### src/rtl/lcd_pkg.sv
`timescale 1ns/1ps
// Shared types for the LCD command issuer: FSM state encoding and the
// LCD controller command codes.
package lcd_pkg;

    typedef enum logic [3:0] {
        S_IDLE      = 4'd0,
        S_FETCH     = 4'd1,
        S_LATCH     = 4'd2,
        S_WAIT_RDY  = 4'd3,
        S_ISSUE     = 4'd4,
        S_GUARD     = 4'd5,
        S_GUARD_END = 4'd6,
        S_WAIT_DONE = 4'd7,
        S_FINISH    = 4'd8
    } state_t;

    localparam logic [3:0] CMD_WRITE  = 4'd0;
    localparam logic [3:0] CMD_UP     = 4'd1;
    localparam logic [3:0] CMD_DOWN   = 4'd2;
    localparam logic [3:0] CMD_LEFT   = 4'd3;
    localparam logic [3:0] CMD_RIGHT  = 4'd4;
    localparam logic [3:0] CMD_MAX_OP = 4'd5;
    localparam logic [3:0] CMD_MIN_OP = 4'd6;
    localparam logic [3:0] CMD_AVG    = 4'd7;
    localparam logic [3:0] CMD_CCW    = 4'd8;
    localparam logic [3:0] CMD_CW     = 4'd9;
    localparam logic [3:0] CMD_MIRX   = 4'd10;
    localparam logic [3:0] CMD_MIRY   = 4'd11;

    localparam logic [7:0] ISSUED_SAT = 8'hFF;

endpackage

### src/rtl/lcd_cmd_issuer.sv
`timescale 1ns/1ps
// Walks a CROM command script, issuing each legal command to the LCD controller
// and closing with a WRITE. Define LCD_IRAM_CHKSUM_EN to add the IRAM checksum.
module lcd_cmd_issuer
    import lcd_pkg::*;
#(
    parameter int ADDR_W  = 5,
    parameter int CMD_MAX = 11
) (
    input  logic              clk,
    input  logic              reset,
    input  logic              start,
    output logic              CROM_rd,
    output logic [ADDR_W-1:0] CROM_A,
    input  logic [3:0]        CROM_Q,
    output logic [3:0]        cmd,
    output logic              cmd_valid,
    input  logic              busy,
    input  logic              done,
    output logic              finished,
    output logic [7:0]        n_issued,
    output logic [15:0]       chksum,
`ifdef LCD_IRAM_CHKSUM_EN
    input  logic              IRAM_valid,
    input  logic [7:0]        IRAM_D,
`endif
    output state_t            dbg_state
);

    // Handshake: cmd_valid is high for exactly one cycle per command with cmd
    // holding the code; cmd is 0 whenever cmd_valid is 0. A command is only
    // issued after busy was sampled low, and the script ends once done is
    // sampled high after the closing WRITE.

    localparam logic [ADDR_W-1:0] LAST_PTR  = '1;
    localparam logic [3:0]        CMD_LIMIT = 4'(CMD_MAX);

    state_t              state, state_n;
    logic [ADDR_W-1:0]   ptr, ptr_n, addr_n;
    logic [3:0]          cmd_reg, cmd_reg_n, cmd_n;
    logic                rd_n, valid_n, fin_n;
    logic [7:0]          count_n;

    assign dbg_state = state;

    always_comb begin
        state_n   = state;
        ptr_n     = ptr;
        cmd_reg_n = cmd_reg;
        count_n   = n_issued;
        unique case (state)
            S_IDLE: begin
                if (start) begin
                    ptr_n   = '0;
                    state_n = S_FETCH;
                end
            end
            S_FETCH:  state_n = S_LATCH;
            S_LATCH: begin
                cmd_reg_n = CROM_Q;
                if (CROM_Q > CMD_LIMIT) begin
                    // Illegal code: skip it, unless it was the last entry, in
                    // which case the script still has to close with a WRITE.
                    if (ptr == LAST_PTR) begin
                        cmd_reg_n = CMD_WRITE;
                        state_n   = S_WAIT_RDY;
                    end else begin
                        ptr_n   = ptr + 1'b1;
                        state_n = S_FETCH;
                    end
                end else begin
                    state_n = S_WAIT_RDY;
                end
            end
            S_WAIT_RDY: begin
                if (!busy) state_n = S_ISSUE;
            end
            S_ISSUE: begin
                if (n_issued != ISSUED_SAT) count_n = n_issued + 8'd1;
                if (cmd_reg == CMD_WRITE) begin
                    state_n = S_WAIT_DONE;
                end else if (ptr == LAST_PTR) begin
                    cmd_reg_n = CMD_WRITE;
                    state_n   = S_GUARD_END;
                end else begin
                    ptr_n   = ptr + 1'b1;
                    state_n = S_GUARD;
                end
            end
            // The controller raises busy one cycle late, so this cycle must not look at it.
            S_GUARD:     state_n = S_FETCH;
            S_GUARD_END: state_n = S_WAIT_RDY;
            S_WAIT_DONE: begin
                if (done) state_n = S_FINISH;
            end
            S_FINISH:    state_n = S_FINISH;
            default:     state_n = S_IDLE;
        endcase

        // Outputs are registered copies of what the next state presents.
        rd_n    = (state_n == S_FETCH);
        addr_n  = rd_n ? ptr_n : CROM_A;
        valid_n = (state_n == S_ISSUE);
        cmd_n   = valid_n ? cmd_reg_n : CMD_WRITE;
        fin_n   = (state_n == S_FINISH);
    end

    always_ff @(posedge clk) begin
        if (!reset) begin
            state     <= S_IDLE;
            ptr       <= '0;
            cmd_reg   <= CMD_WRITE;
            CROM_rd   <= 1'b0;
            CROM_A    <= '0;
            cmd       <= CMD_WRITE;
            cmd_valid <= 1'b0;
            finished  <= 1'b0;
            n_issued  <= 8'd0;
        end else begin
            state     <= state_n;
            ptr       <= ptr_n;
            cmd_reg   <= cmd_reg_n;
            CROM_rd   <= rd_n;
            CROM_A    <= addr_n;
            cmd       <= cmd_n;
            cmd_valid <= valid_n;
            finished  <= fin_n;
            n_issued  <= count_n;
        end
    end

`ifdef LCD_IRAM_CHKSUM_EN
    logic [15:0] chk_n;

    always_comb begin
        chk_n = chksum;
        if (state == S_WAIT_DONE && IRAM_valid) chk_n = chksum + {8'h00, IRAM_D};
    end

    always_ff @(posedge clk) begin
        if (!reset) chksum <= 16'h0000;
        else        chksum <= chk_n;
    end
`else
    assign chksum = 16'h0000;
`endif

endmodule

### config.mk
export PLATFORM = ihp-sg13g2
export DESIGN_NAME = lcd_cmd_issuer
export DESIGN_NICKNAME = d
export VERILOG_FILES = /design/src/rtl/lcd_pkg.sv /design/src/rtl/lcd_cmd_issuer.sv
export SDC_FILE = /design/constraint.sdc
export NUM_CORES = 1
export LEC_CHECK = 0
export BUFFER_PORTS_ARGS = -buffer_cell sg13g2_buf_2
export CORE_ASPECT_RATIO = 1.1
export CORE_MARGIN = 30
export CORE_UTILIZATION = 35
export CTS_CLUSTER_DIAMETER = 40
export DETAILED_ROUTE_END_ITERATION = 8
export PLACE_DENSITY = 0.63
export RECOVER_POWER = 50
export SETUP_SLACK_MARGIN = 0.02
export SLEW_MARGIN = 10
export SYNTH_ARGS = -nofsm -noshare
export SYNTH_HDL_FRONTEND = slang
export SYNTH_SLANG_ARGS = --single-unit
### constraint.sdc
create_clock -name clk -period 1.15 [get_ports clk]
set_input_delay 0.0575 -clock clk [delete_from_list [all_inputs] [get_ports clk]]
set_output_delay 0.0575 -clock clk [all_outputs]
set_load 0.005 [all_outputs]
**Yosys cells after proc, flatten, opt, wreduce, memory -nomap -nowiden**

Cells that the tools add are included.

- Word-level logic and storage cells: 47
- Bits of input ports: 9
- Register bits: 33
- Output and inout port bits: 40

- Reduce and logical (&&, ||, !) cells: 4
- Equality and inequality tests: 13
- Multiplexer cells: 18
- Order comparisons: 1
- $add $sub $neg: 2

Operators by type and width:

| kind | count |
|---|---|
| $pmux W4 S9 | 1 |
| $mux W4 | 8 |
| $eq A4 B3 Y1 const B | 5 |
| $mux W5 | 4 |
| $pmux W5 S3 | 1 |
| $add A8 B1 Y8 const B | 1 |
| $eq A4 B1 Y1 const B | 2 |
| $eq A4 B2 Y1 const B | 2 |
| $eq A4 B4 Y1 const B | 2 |
| $logic_not A4 Y1 | 2 |
| $ne A8 B8 Y1 const B | 1 |
| $pmux W4 S2 | 1 |
| $mux W2 | 3 |
| $add A5 B1 Y5 const B | 1 |
| $eq A5 B5 Y1 const B | 1 |
| $gt A4 B4 Y1 const B | 1 |
| $reduce_and A2 Y1 | 2 |

**Longest topological paths before layout**

Gate-level depths: netlist of the first run.

- Depth after elaboration: 6
- Depth in mapped cells: 8

**Least setup slack after synthesis of the first run**

No wires, ideal clock.

- Path type: register to register
- Start: reg state[3] (netlist: dbg_state[3])
- End: reg CROM_A[2]
- Clock period less this slack: 1.071 ns
- Stages on the path, launching flop included: 8
- Slack: 0.079 ns
- Data required time: 1.030 ns
- Arrival: 0.951 ns
- Path through: dfrbpq_1 nor2_1 and2_1 a22oi_1 and2_1 buf_4 nand3b_1 nand3_1

- Longest elaborated chain between the ends: 3

RTL lines:

| item | RTL line | source |
|---|---|---|
| from (decl) | lcd_cmd_issuer.sv:38 | `state_t state, state_n;` |
| from (signal assigned) | lcd_cmd_issuer.sv:120 | `state <= state_n;` |
| $eq A4 B4 Y1 (tied with other cells) | lcd_cmd_issuer.sv:51 | `unique case (state)` |
| $pmux W4 S9 | lcd_cmd_issuer.sv:51 |  |
| $eq A4 B1 Y1 | lcd_cmd_issuer.sv:101 | `rd_n = (state_n == S_FETCH);` |
| to (signal assigned) | lcd_cmd_issuer.sv:124 | `CROM_A <= addr_n;` |
| to (decl) | lcd_cmd_issuer.sv:14 | `output logic [ADDR_W-1:0] CROM_A,` |

Parallel ways exist; a longest one is shown, timed or not.
A chain may end at the register's enable or synchronous reset.

**Final worst setup path of the first run**

- Start: reg state[2] (netlist: dbg_state[2])
- End: reg CROM_A[3]

Same word-level chain as after synthesis.

==> results by stage, run 1 <==
Detailed routing:
- The routed wire length is 6992 um.
- The detailed router finished its first iteration with 63 violations.
- Detailed routing placed a total of 144 um of wire on Metal4.
- The number of detailed-routing iterations run before antenna repair is 4.
- The routed wirelength normalized by instance count is 22.48 um.
- The residual antenna-violating net count after detailed routing is 0.
- The final route contains 1602 vias.
- The detail-routed via count per cell is 5.151.
- The routed design uses 3080 um of Metal3 wire.
- After detailed routing, the number of remaining DRC violations is 0.
- After detailed routing, the wire length on Metal2 is 3766 um.

Synthesis:
- The top flip-flop cell by instance count after synthesis is sg13g2_dfrbpq_1.
- The sequential cell area fraction in the yosys report is 48.49%.
- A synthesized cell averages 15.40 um2.
- After synthesis, the share of cell area in mux cells is 1.122%.
- The post-synthesis register bit count is 32.
- The complex-gate fraction of the synthesized area is 10.94%.
- Summing the areas of all and, or, nand and nor instances in the mapped netlist gives 28.34% of the synthesized area.
- The fraction of synthesized cell area taken by the top area cell type is 48.49%.
- Yosys attributes the largest share of cell area to sg13g2_dfrbpq_1, sg13g2_and2_1, sg13g2_a21oi_1, sg13g2_nand3_1, sg13g2_buf_1.
- The synthesis warning total is 1.
- The synthesized-area fraction occupied by xor and xnor cells is 3.143%.
- The largest area contributor in the synthesized netlist is sg13g2_dfrbpq_1.
- In this run the cell area of the synthesized design comes to 0.003233 mm2.
- The synthesized netlist contains 33 unique library cells.
- By area, the combinational part of the netlist is dominated by simple AND/OR/NAND/NOR gates.
- Synthesis produced a netlist whose cell count is 210.

Floorplan:
- For this configuration, the core starts out at a cell density of 36.07%.
- From bottom edge to top edge, the die measures 160.8 um.
- The boundary pin count is 49.
- The die is 151.6 um wide.
- The area of the die is 0.02438 mm2.
- In this run the standard cell core region covers 0.008963 mm2.
- The row count is 26.
- The number of well taps is 0.

Global routing:
- The wire length of the first global-routing pass is 10230 um.
- The number of global-route vias before repair is 1560.
- Entering global routing, the biggest net connects 9 pins.
- The number of antenna violations at the first check in global routing was 0.
- The overflow left after global routing is 0.
- The total global routing track utilization is 3.923%.

Placement:
- In this run, placement finished with an instance count of 294.
- Port buffering added 32 buffers.
- At the end of routability-driven placement, the weighted congestion stood at 0.5113.
- The placed instance area is 0.003876 mm2.
- The half-perimeter wire length after placement is 5604 um.

Power:
- The clock network burns 23.6% of the power.
- The highest ir drop seen on vdd is 15.68 mV.
- In this run switching power makes up 17.49% of total power.
- The total power draw is 0.002347 W.
- The combinational share of power is 9.9%.
- The switching power total is 0.0004103 W.
- The cell leakage power is 313.0 nW.
- In this run the power density over the cells is 570.5 mW/mm2.
- The internal power of the cells totals 0.001936 W.
- Sequential cells burn 66.5% of the power.

STA:
- The number of max-slew violations in the final report is 0.
- The hold violation total from the final report is 0.
- The fmax is 0.8807 GHz.
- The final critical path takes up 98.73% of the cycle.
- For the final database, setup skew stands at 0.006978 ns.
- The total of endpoints with negative setup slack in the final report is 0.
- Counting I/O delays and the setup requirement, the final critical path takes 1.135 ns.
- In this run the tightest slew margin relative to its limit is 91.34%.
- The slew at the pin with the worst max-slew slack is 0.2172 ns.
- Setup repair after global routing could not meet its margin everywhere.
- The number of max-fanout violations in the final report is 0.

Cells and area:
- The final-layout fill cell count is 578.
- The area used by sequential logic in the layout is 0.001575 mm2.
- With fillers left out, the area of the finished cells amounts to 0.004113 mm2.
- Excluding fillers, the count of instances in the completed layout stands at 311.
- The combined area of the multi-input logic cells is 0.001439 mm2.
- Of the cells placed in the final design, the portion with a size suffix greater than 1 is 15.11%.
- For this run, the post-layout net count is 322.
- The layout overhead on the synthesized area is 27.22%.
- The count of inserted antenna diode cells is 0.

Setup path:
- The peak per-stage delay on the critical path is 0.23 ns.
- Of all nets on the critical path, the largest fanout is 7.
- By startpoint and endpoint, the worst setup path is classified as reg -> reg.
- Setup slack on the worst reg-to-reg path comes out at 0.01 ns.
- The worst setup path is captured at a flip-flop.
- The cell at the slowest stage of the critical path is sg13g2_dfrbpq_2.
- The data arrival at the endpoint of the critical path is 1.24 ns.
- The signal on the critical path passes through buf_8 -> nor3_2 -> nor4_2 -> nand3_1 -> a21o_1 -> a22oi_1 -> a21oi_1.
- The required time reported for the critical path endpoint is 1.25 ns.
- The critical path startpoint category is a flip-flop.

CTS:
- The hold-fix buffer count after cts is 0.
- The register clock-pin slew on the reported worst setup and hold paths is 0.04 ns.
- The number of buffers between clock root and the deepest sink is 2.
- TritonCTS built the clock tree.
- The number of buffers created by CTS is 9.
- The clock reaches the later pin of the worst-skew pair after 0.23 ns.
- The count of H-tree levels built during CTS is 3.
- The master cell of the clock root buffer is sg13g2_buf_4.
- Clock tree synthesis found a total of 32 sinks.

Outcome:
- The run finished with clean final reports.

Job:
- The tool flagged a number of max-cap violations equal to 0.

Min path:
- The min-delay analysis places its worst path in the category in -> reg.
-- area by class of cell --
| class | instances | area share [%] |
|---|---|---|
| flip-flops and latches | 32 | 38.29 |
| inverters | 5 | 0.6617 |
| repair buffers | 70 | 14.42 |
| clock buffers | 9 | 3.176 |
| tie cells | 48 | 8.469 |
| multi-input cells | 147 | 34.98 |
-- cells in the mapped netlist, drive strengths merged, types with 5 or more instances --
master	instances
nor2	19
dfrbpq	32
a21oi	17
o21ai	13
nor3	11
xnor2	6
nand3	17
a22oi	5
nand2	19
inv	5
buf	24
and2	18
nor2b	5
-- worst paths after layout --
check | start | endpoint | cells after the start
setup / recovery | dbg_state[2]$_SDFF_PN0_ | CROM_A[3]$_SDFFE_PN0P_ | 7
hold / removal | done | dbg_state[3]$_SDFF_PN0_ | 3
setup reg to reg | dbg_state[2]$_SDFF_PN0_ | CROM_A[3]$_SDFFE_PN0P_ | 7
hold reg to reg | n_issued[7]$_SDFFE_PN0P_ | n_issued[7]$_SDFFE_PN0P_ | 2
-- stage by stage --
step	TNS, ns	hold WS, ns	utilization (%)	worst slack (ns)
floorplan	0	0.1689	-	0.07916
global placement	-0.06008	0.2592	43.24	-0.03414
detailed placement	-0.04122	0.2558	43.24	-0.02224
CTS	0	0.005978	44.76	0.02073
global route	-0.2622	0.01877	45.89	-0.06837
finish	0	0.02183	45.89	0.01458
-- critical path: cells and delay by family, from the launching register on --
family	cells	cell delay, ns
buffers and inverters	1	0.09
flip-flops	1	0.23
AND/OR/NAND/NOR	3	0.33
AO/OA/AOI/OAI	3	0.36
-- per-layer routing --
metal   vias to the layer above  global-route usage [%]  part of all wire (%)
Metal2                      682                   10.11                    54
Metal5                        -                       0                     0
Metal3                       37                   6.069                    44
Metal1                      883                       -                     -
Metal4                        0                       0                   2.1
-- power by group through the flow --
stage               Combinational, W  Clock (W)  Sequential [W]
floorplan                   0.000164          0         0.00157
global placement            0.000211          0         0.00157
detailed placement          0.000211          0         0.00157
CTS                         0.000212   0.000573         0.00156
global route                0.000262   0.000620         0.00156
finish                      0.000233   0.000553         0.00156
-- cells by family after synthesis --
logic type	count (synthesis)
and+or+nand+nor	101
xor gates and xnor gates	7
buffers and inverters	29
AOI/OAI and AO/OA	37
muxes	2
DFF	32
other	2
-- what timing repair did --
item / 4_1_cts / 5_1_grt
gates resized for setup: 3 / 14
setup endpoints to repair: 5 / 18
pin swaps: 3 / 9
setup buffers: 0 / 9
-- placed cells by master, fill, tap and decap left out, drive strengths merged --
master,n
buf,79
tiehi,32
dfrbpq,32
nand2,19
nor2,19
and2,18
nand3,17
a21oi,17
tielo,16
o21ai,13
nor3,11
xnor2,6
inv,5
a22oi,5
nor2b,5
nand3b,4
nand4,2
or2,2
mux2,2
and3,1
or4,1
nand2b,1
xor2,1
nor4,1
a21o,1
a221oi,1
Power figures use the tool's default switching activity.
==> inputs of run 2 (changes only) <==
Settings changed: ABC_AREA from default to 1, PLACE_DENSITY 0.63 to 0.64.
==> run 2 against run 1 <==
Net effect:
- the run now ends with setup timing unresolved
- clock power fell by 3%
- highest routed layer unchanged
- sequential cell count is the same
- critical path type unchanged
- sequential share of layout area shrank 1.4 points
- design area increased by 3.8%
- largest power group unchanged
==> results by stage, run 2 <==
Synthesis:
- The post-synthesis register bit count is 32 (unchanged).
- By area the synthesized netlist is led by sg13g2_dfrbpq_1, sg13g2_nand2_1, sg13g2_nor2_1, sg13g2_buf_1, sg13g2_inv_1.
- The most used flip-flop cell after synthesis is sg13g2_dfrbpq_1.
- The average cell area after synthesis is 13.48 um2 (-12%).
- The synthesis warning total came to 1 (unchanged).
- The synthesized instance count is 239 (+14%).
- The cell area after synthesis is 0.003222 mm2 (-0.34%).
- The fraction of synthesized cell area taken by the top area cell type is 48.65% (+0.16 points).
- The largest area contributor in the synthesized netlist is sg13g2_dfrbpq_1.
- The count of cell types in the netlist came to 23 (-30%).
- The most common cell in the synthesized netlist is sg13g2_nand2_1.
- The sequential cell area fraction in the yosys report was 48.65% (+0.16 points).
- After synthesis, the most frequently instantiated cells are sg13g2_nand2_1, sg13g2_nor2_1, sg13g2_dfrbpq_1.

Power:
- The highest ir drop seen on vdd came to 5.398 mV (-66%).
- The sequential power share came to 62.0% (-4.5 points).
- The relative contribution of the clock network to total power is 20.2% (-3.4 points).
- The switching power as a share of total power is 20.70% (+3.2 points).
- The design internal power was 0.002104 W (+8.7%).
- The cell leakage power is 304.6 nW (-2.7%).
- The power per cell area is 621.6 mW/mm2 (+9.0%).
- The switching power total was 0.0005495 W (+34%).
- The total power draw is 0.002654 W (+13%).
- The combinational share of power is 17.8% (+7.9 points).

Global routing:
- The number of global-route vias before repair came to 1570 (+0.64%).
- The wire length of the first global-routing pass is 9914 um (-3.1%).
- The number of antenna violations at the first check in global routing is 0 (unchanged).
- The overflow left after global routing is 0 (unchanged).
- The total global routing track utilization came to 3.743% (-0.18 points).
- The pin count of the biggest net entering global routing is 9 (unchanged).

Floorplan:
- The row count is 26 (unchanged).
- The boundary pin count is 49 (unchanged).
- The starting density of the core was 35.95% (-0.12 points).
- The area of the die is 0.02433 mm2 (-0.21%).
- The number of well taps is 0 (unchanged).
- The die span in x is 151.5 um (-0.10%).
- The core area is 0.008963 mm2 (unchanged).
- The die outline height was 160.6 um (-0.11%).

Setup path:
- The cell seen most often among critical-path stages is sg13g2_nand2_2.
- The biggest fanout along the worst timing path is 6 (-1).
- The peak per-stage delay on the critical path is 0.22 ns (about the same).
- The most critical setup path has its startpoint at dbg_state[1]$_SDFF_PN0_.
- STA classifies the critical path endpoint as a flip-flop.
- The required time reported for the critical path endpoint was 1.26 ns (about the same).
- Broken down by cell family, the worst path's largest delay share belongs to simple AND/OR/NAND/NOR gates.
- The buffering stage count on the worst path with inverters included is 2 (+1).
- The cell at the slowest stage of the critical path is sg13g2_dfrbpq_2.
- The startpoint of the lowest-slack register-to-register path is dbg_state[1]$_SDFF_PN0_.
- Traced cell by cell, the critical path runs through nor2_2 -> nand2_2 -> buf_1 -> nand2_1 -> nor2_2 -> nand2_2 -> inv_2 -> nand2_2 -> nor2_2 -> nand2_2 -> nor2b_2.
- The data arrival at the endpoint of the critical path was 1.26 ns (+0.02 ns).
- The critical path class is reg -> reg.
- The critical path startpoint category is a flip-flop.

CTS:
- The latest clock arrival within the worst-skew pair is 0.22 ns (about the same).
- TritonCTS built the clock tree.
- The hold-fix buffer count after cts is 0 (unchanged).
- The sink count of the clock tree is 32 (unchanged).
- The master cell of the clock root buffer is sg13g2_buf_4.
- The count of H-tree levels built during CTS is 3 (unchanged).
- The number of buffers between clock root and the deepest sink is 2 (unchanged).
- The number of buffers created by CTS is 9 (unchanged).
- The register clock-pin slew on the reported worst setup and hold paths is 0.04 ns (about the same).

Detailed routing:
- The residual antenna-violating net count after detailed routing is 0 (unchanged).
- The routed wirelength normalized by instance count is 19.13 um (-15%).
- The DRC violation count after routing is 0 (unchanged).
- The length of routed Metal3 wiring is 2275 um (-26%).
- The total number of vias came to 1579 (-1.4%).
- The detailed-routed wire length on Metal4 is 86 um (-40%).
- The first-iteration detailed-routing DRC count is 53 (-16%).
- The number of detailed-routing iterations run before antenna repair is 4 (unchanged).
- The routed wire length came to 6658 um (-4.8%).
- The detail-routed via count per cell is 4.537 (-12%).
- The length of routed wiring on Metal2 was 4296 um (+14%).

STA:
- The final worst setup slack is -0.003084 ns (-0.01766 ns).
- The clock tree skew after final layout came to 0.004851 ns (-0.002127 ns).
- The total negative setup slack was -0.003084 ns (-0.003084 ns).
- The number of max-slew violations in the final report is 0 (unchanged).
- The slew at the pin with the worst max-slew slack is 0.1708 ns (-0.04639 ns).
- The shortest clock period the worst path allows after layout was 1.153 ns (+0.01766 ns).
- The fmax came to 0.8672 GHz (-1.5%).
- The tightest slew margin relative to the limit is 93.19% (+1.9 points).
- The total of endpoints with negative setup slack in the final report was 1 (+1).
- The number of max-fanout violations in the final report was 0 (unchanged).
- The final period utilization came to 100.3% (+1.5 points).
- Setup repair after global routing could not meet its margin everywhere.
- The hold violation total from the final report is 0 (unchanged).

Cells and area:
- The layout cell share with drive strength beyond 1 is 27.01% (+12 points).
- The count of inserted antenna diode cells came to 0 (unchanged).
- The most common library cell in the layout ignoring fill and taps is sg13g2_buf_1.
- The final-stage net count is 359 (+11%).
- The library cells used most frequently in the layout, excluding fill and tap cells, are sg13g2_buf_1, sg13g2_nor2_1, sg13g2_nand2_1.
- The layout overhead on the synthesized area is 32.49%.

Placement:
- The half-perimeter wire length after placement is 5230 um (-6.7%).
- The number of input and output port buffers inserted is 32 (unchanged).
- The final weighted congestion in routability-driven placement came to 0.4902 (-4.1%).

Min path:
- The worst min-delay path startpoint is reset.
- The path class of the tightest hold or removal check is in -> reg.

Outcome:
- The flow ran to the end, but the final reports show violations.
- The checks that failed: setup timing.

Job:
- The count of maximum capacitance violations is 0 (unchanged).
[run 2: worst paths after layout]
kind                                                  to  slack (ns)  cells past startpoint
worst max register to register    CROM_A[3]$_SDFFE_PN0P_      -0.003                     11
worst min-delay path            n_issued[2]$_SDFFE_PN0P_        0.04                      3
worst min register to register  n_issued[2]$_SDFFE_PN0P_        0.30                      2
worst max-delay path              CROM_A[3]$_SDFFE_PN0P_      -0.003                     11
[run 2: power groups by stage]
stage	clock network (W)	logic, W	registers (W)
5_1_grt	0.000601	0.000535	0.00165
3_5_place_dp	0	0.000415	0.00166
3_3_place_gp	0	0.000413	0.00166
4_1_cts	0.000563	0.000425	0.00164
2_1_floorplan	0	0.000273	0.00166
6_report	0.000537	0.000472	0.00164
[run 2: what timing repair did]
action / 4_1_cts / 5_1_grt
gates resized for setup: 10 / 33
endpoints found under the hold margin: 0 / 0
setup endpoints to repair: 7 / 13
setup buffers: 2 / 14
pin swaps: 3 / 20
[run 2: cell type report]
| cell class | instances | area (um2) |
|---|---|---|
| flip-flops and latches | 32 | 1577 |
| inverters | 24 | 136.1 |
| tie cells | 48 | 348.4 |
| multi-input cells | 162 | 1510 |
| clock buffers | 9 | 130.6 |
| fillers | 571 | 4694 |
| repair buffers | 73 | 567.9 |
[run 2: through the flow]
step	setup slack (ns)	hold slack, ns	utilization [%]	instance area, um2	instances
final	-0.003084	0.03862	47.63	4269	348
after global placement	-0.05453	0.2633	43.42	3892	323
after detailed placement	-0.05751	0.2629	43.42	3892	323
after CTS	0.02493	0.01958	45.45	4073	334
after floorplan	0.1152	0.2037	-	3556	285
after global routing	-0.07462	0.02096	47.63	4269	348
[run 2: worst reg2reg max path: stages, from the launching register on]
cell and delay [ns]:
sg13g2_dfrbpq_2 0.22, sg13g2_nor2_2 0.06, sg13g2_nand2_2 0.06, sg13g2_buf_1 0.08, sg13g2_nand2_1 0.08, sg13g2_nor2_2 0.08
sg13g2_nand2_2 0.07, sg13g2_inv_2 0.04, sg13g2_nand2_2 0.05, sg13g2_nor2_2 0.14, sg13g2_nand2_2 0.08, sg13g2_nor2b_2 0.09
[run 2: routing by layer]
layer,global-route usage (%),part of all wire [%]
Metal5,0,0
Metal2,10.90,65
Metal3,4.827,34
Metal4,0,1.3
[run 2: logic make-up after synthesis]
family	count (synthesis)	share of synthesized area, %
flip-flops	32	48.65
XOR/XNOR	1	0.4505
other	2	0.4505
AO/OA/AOI/OAI	21	6.243
AND/OR/NAND/NOR	140	35.81
buffers and inverters	43	8.390
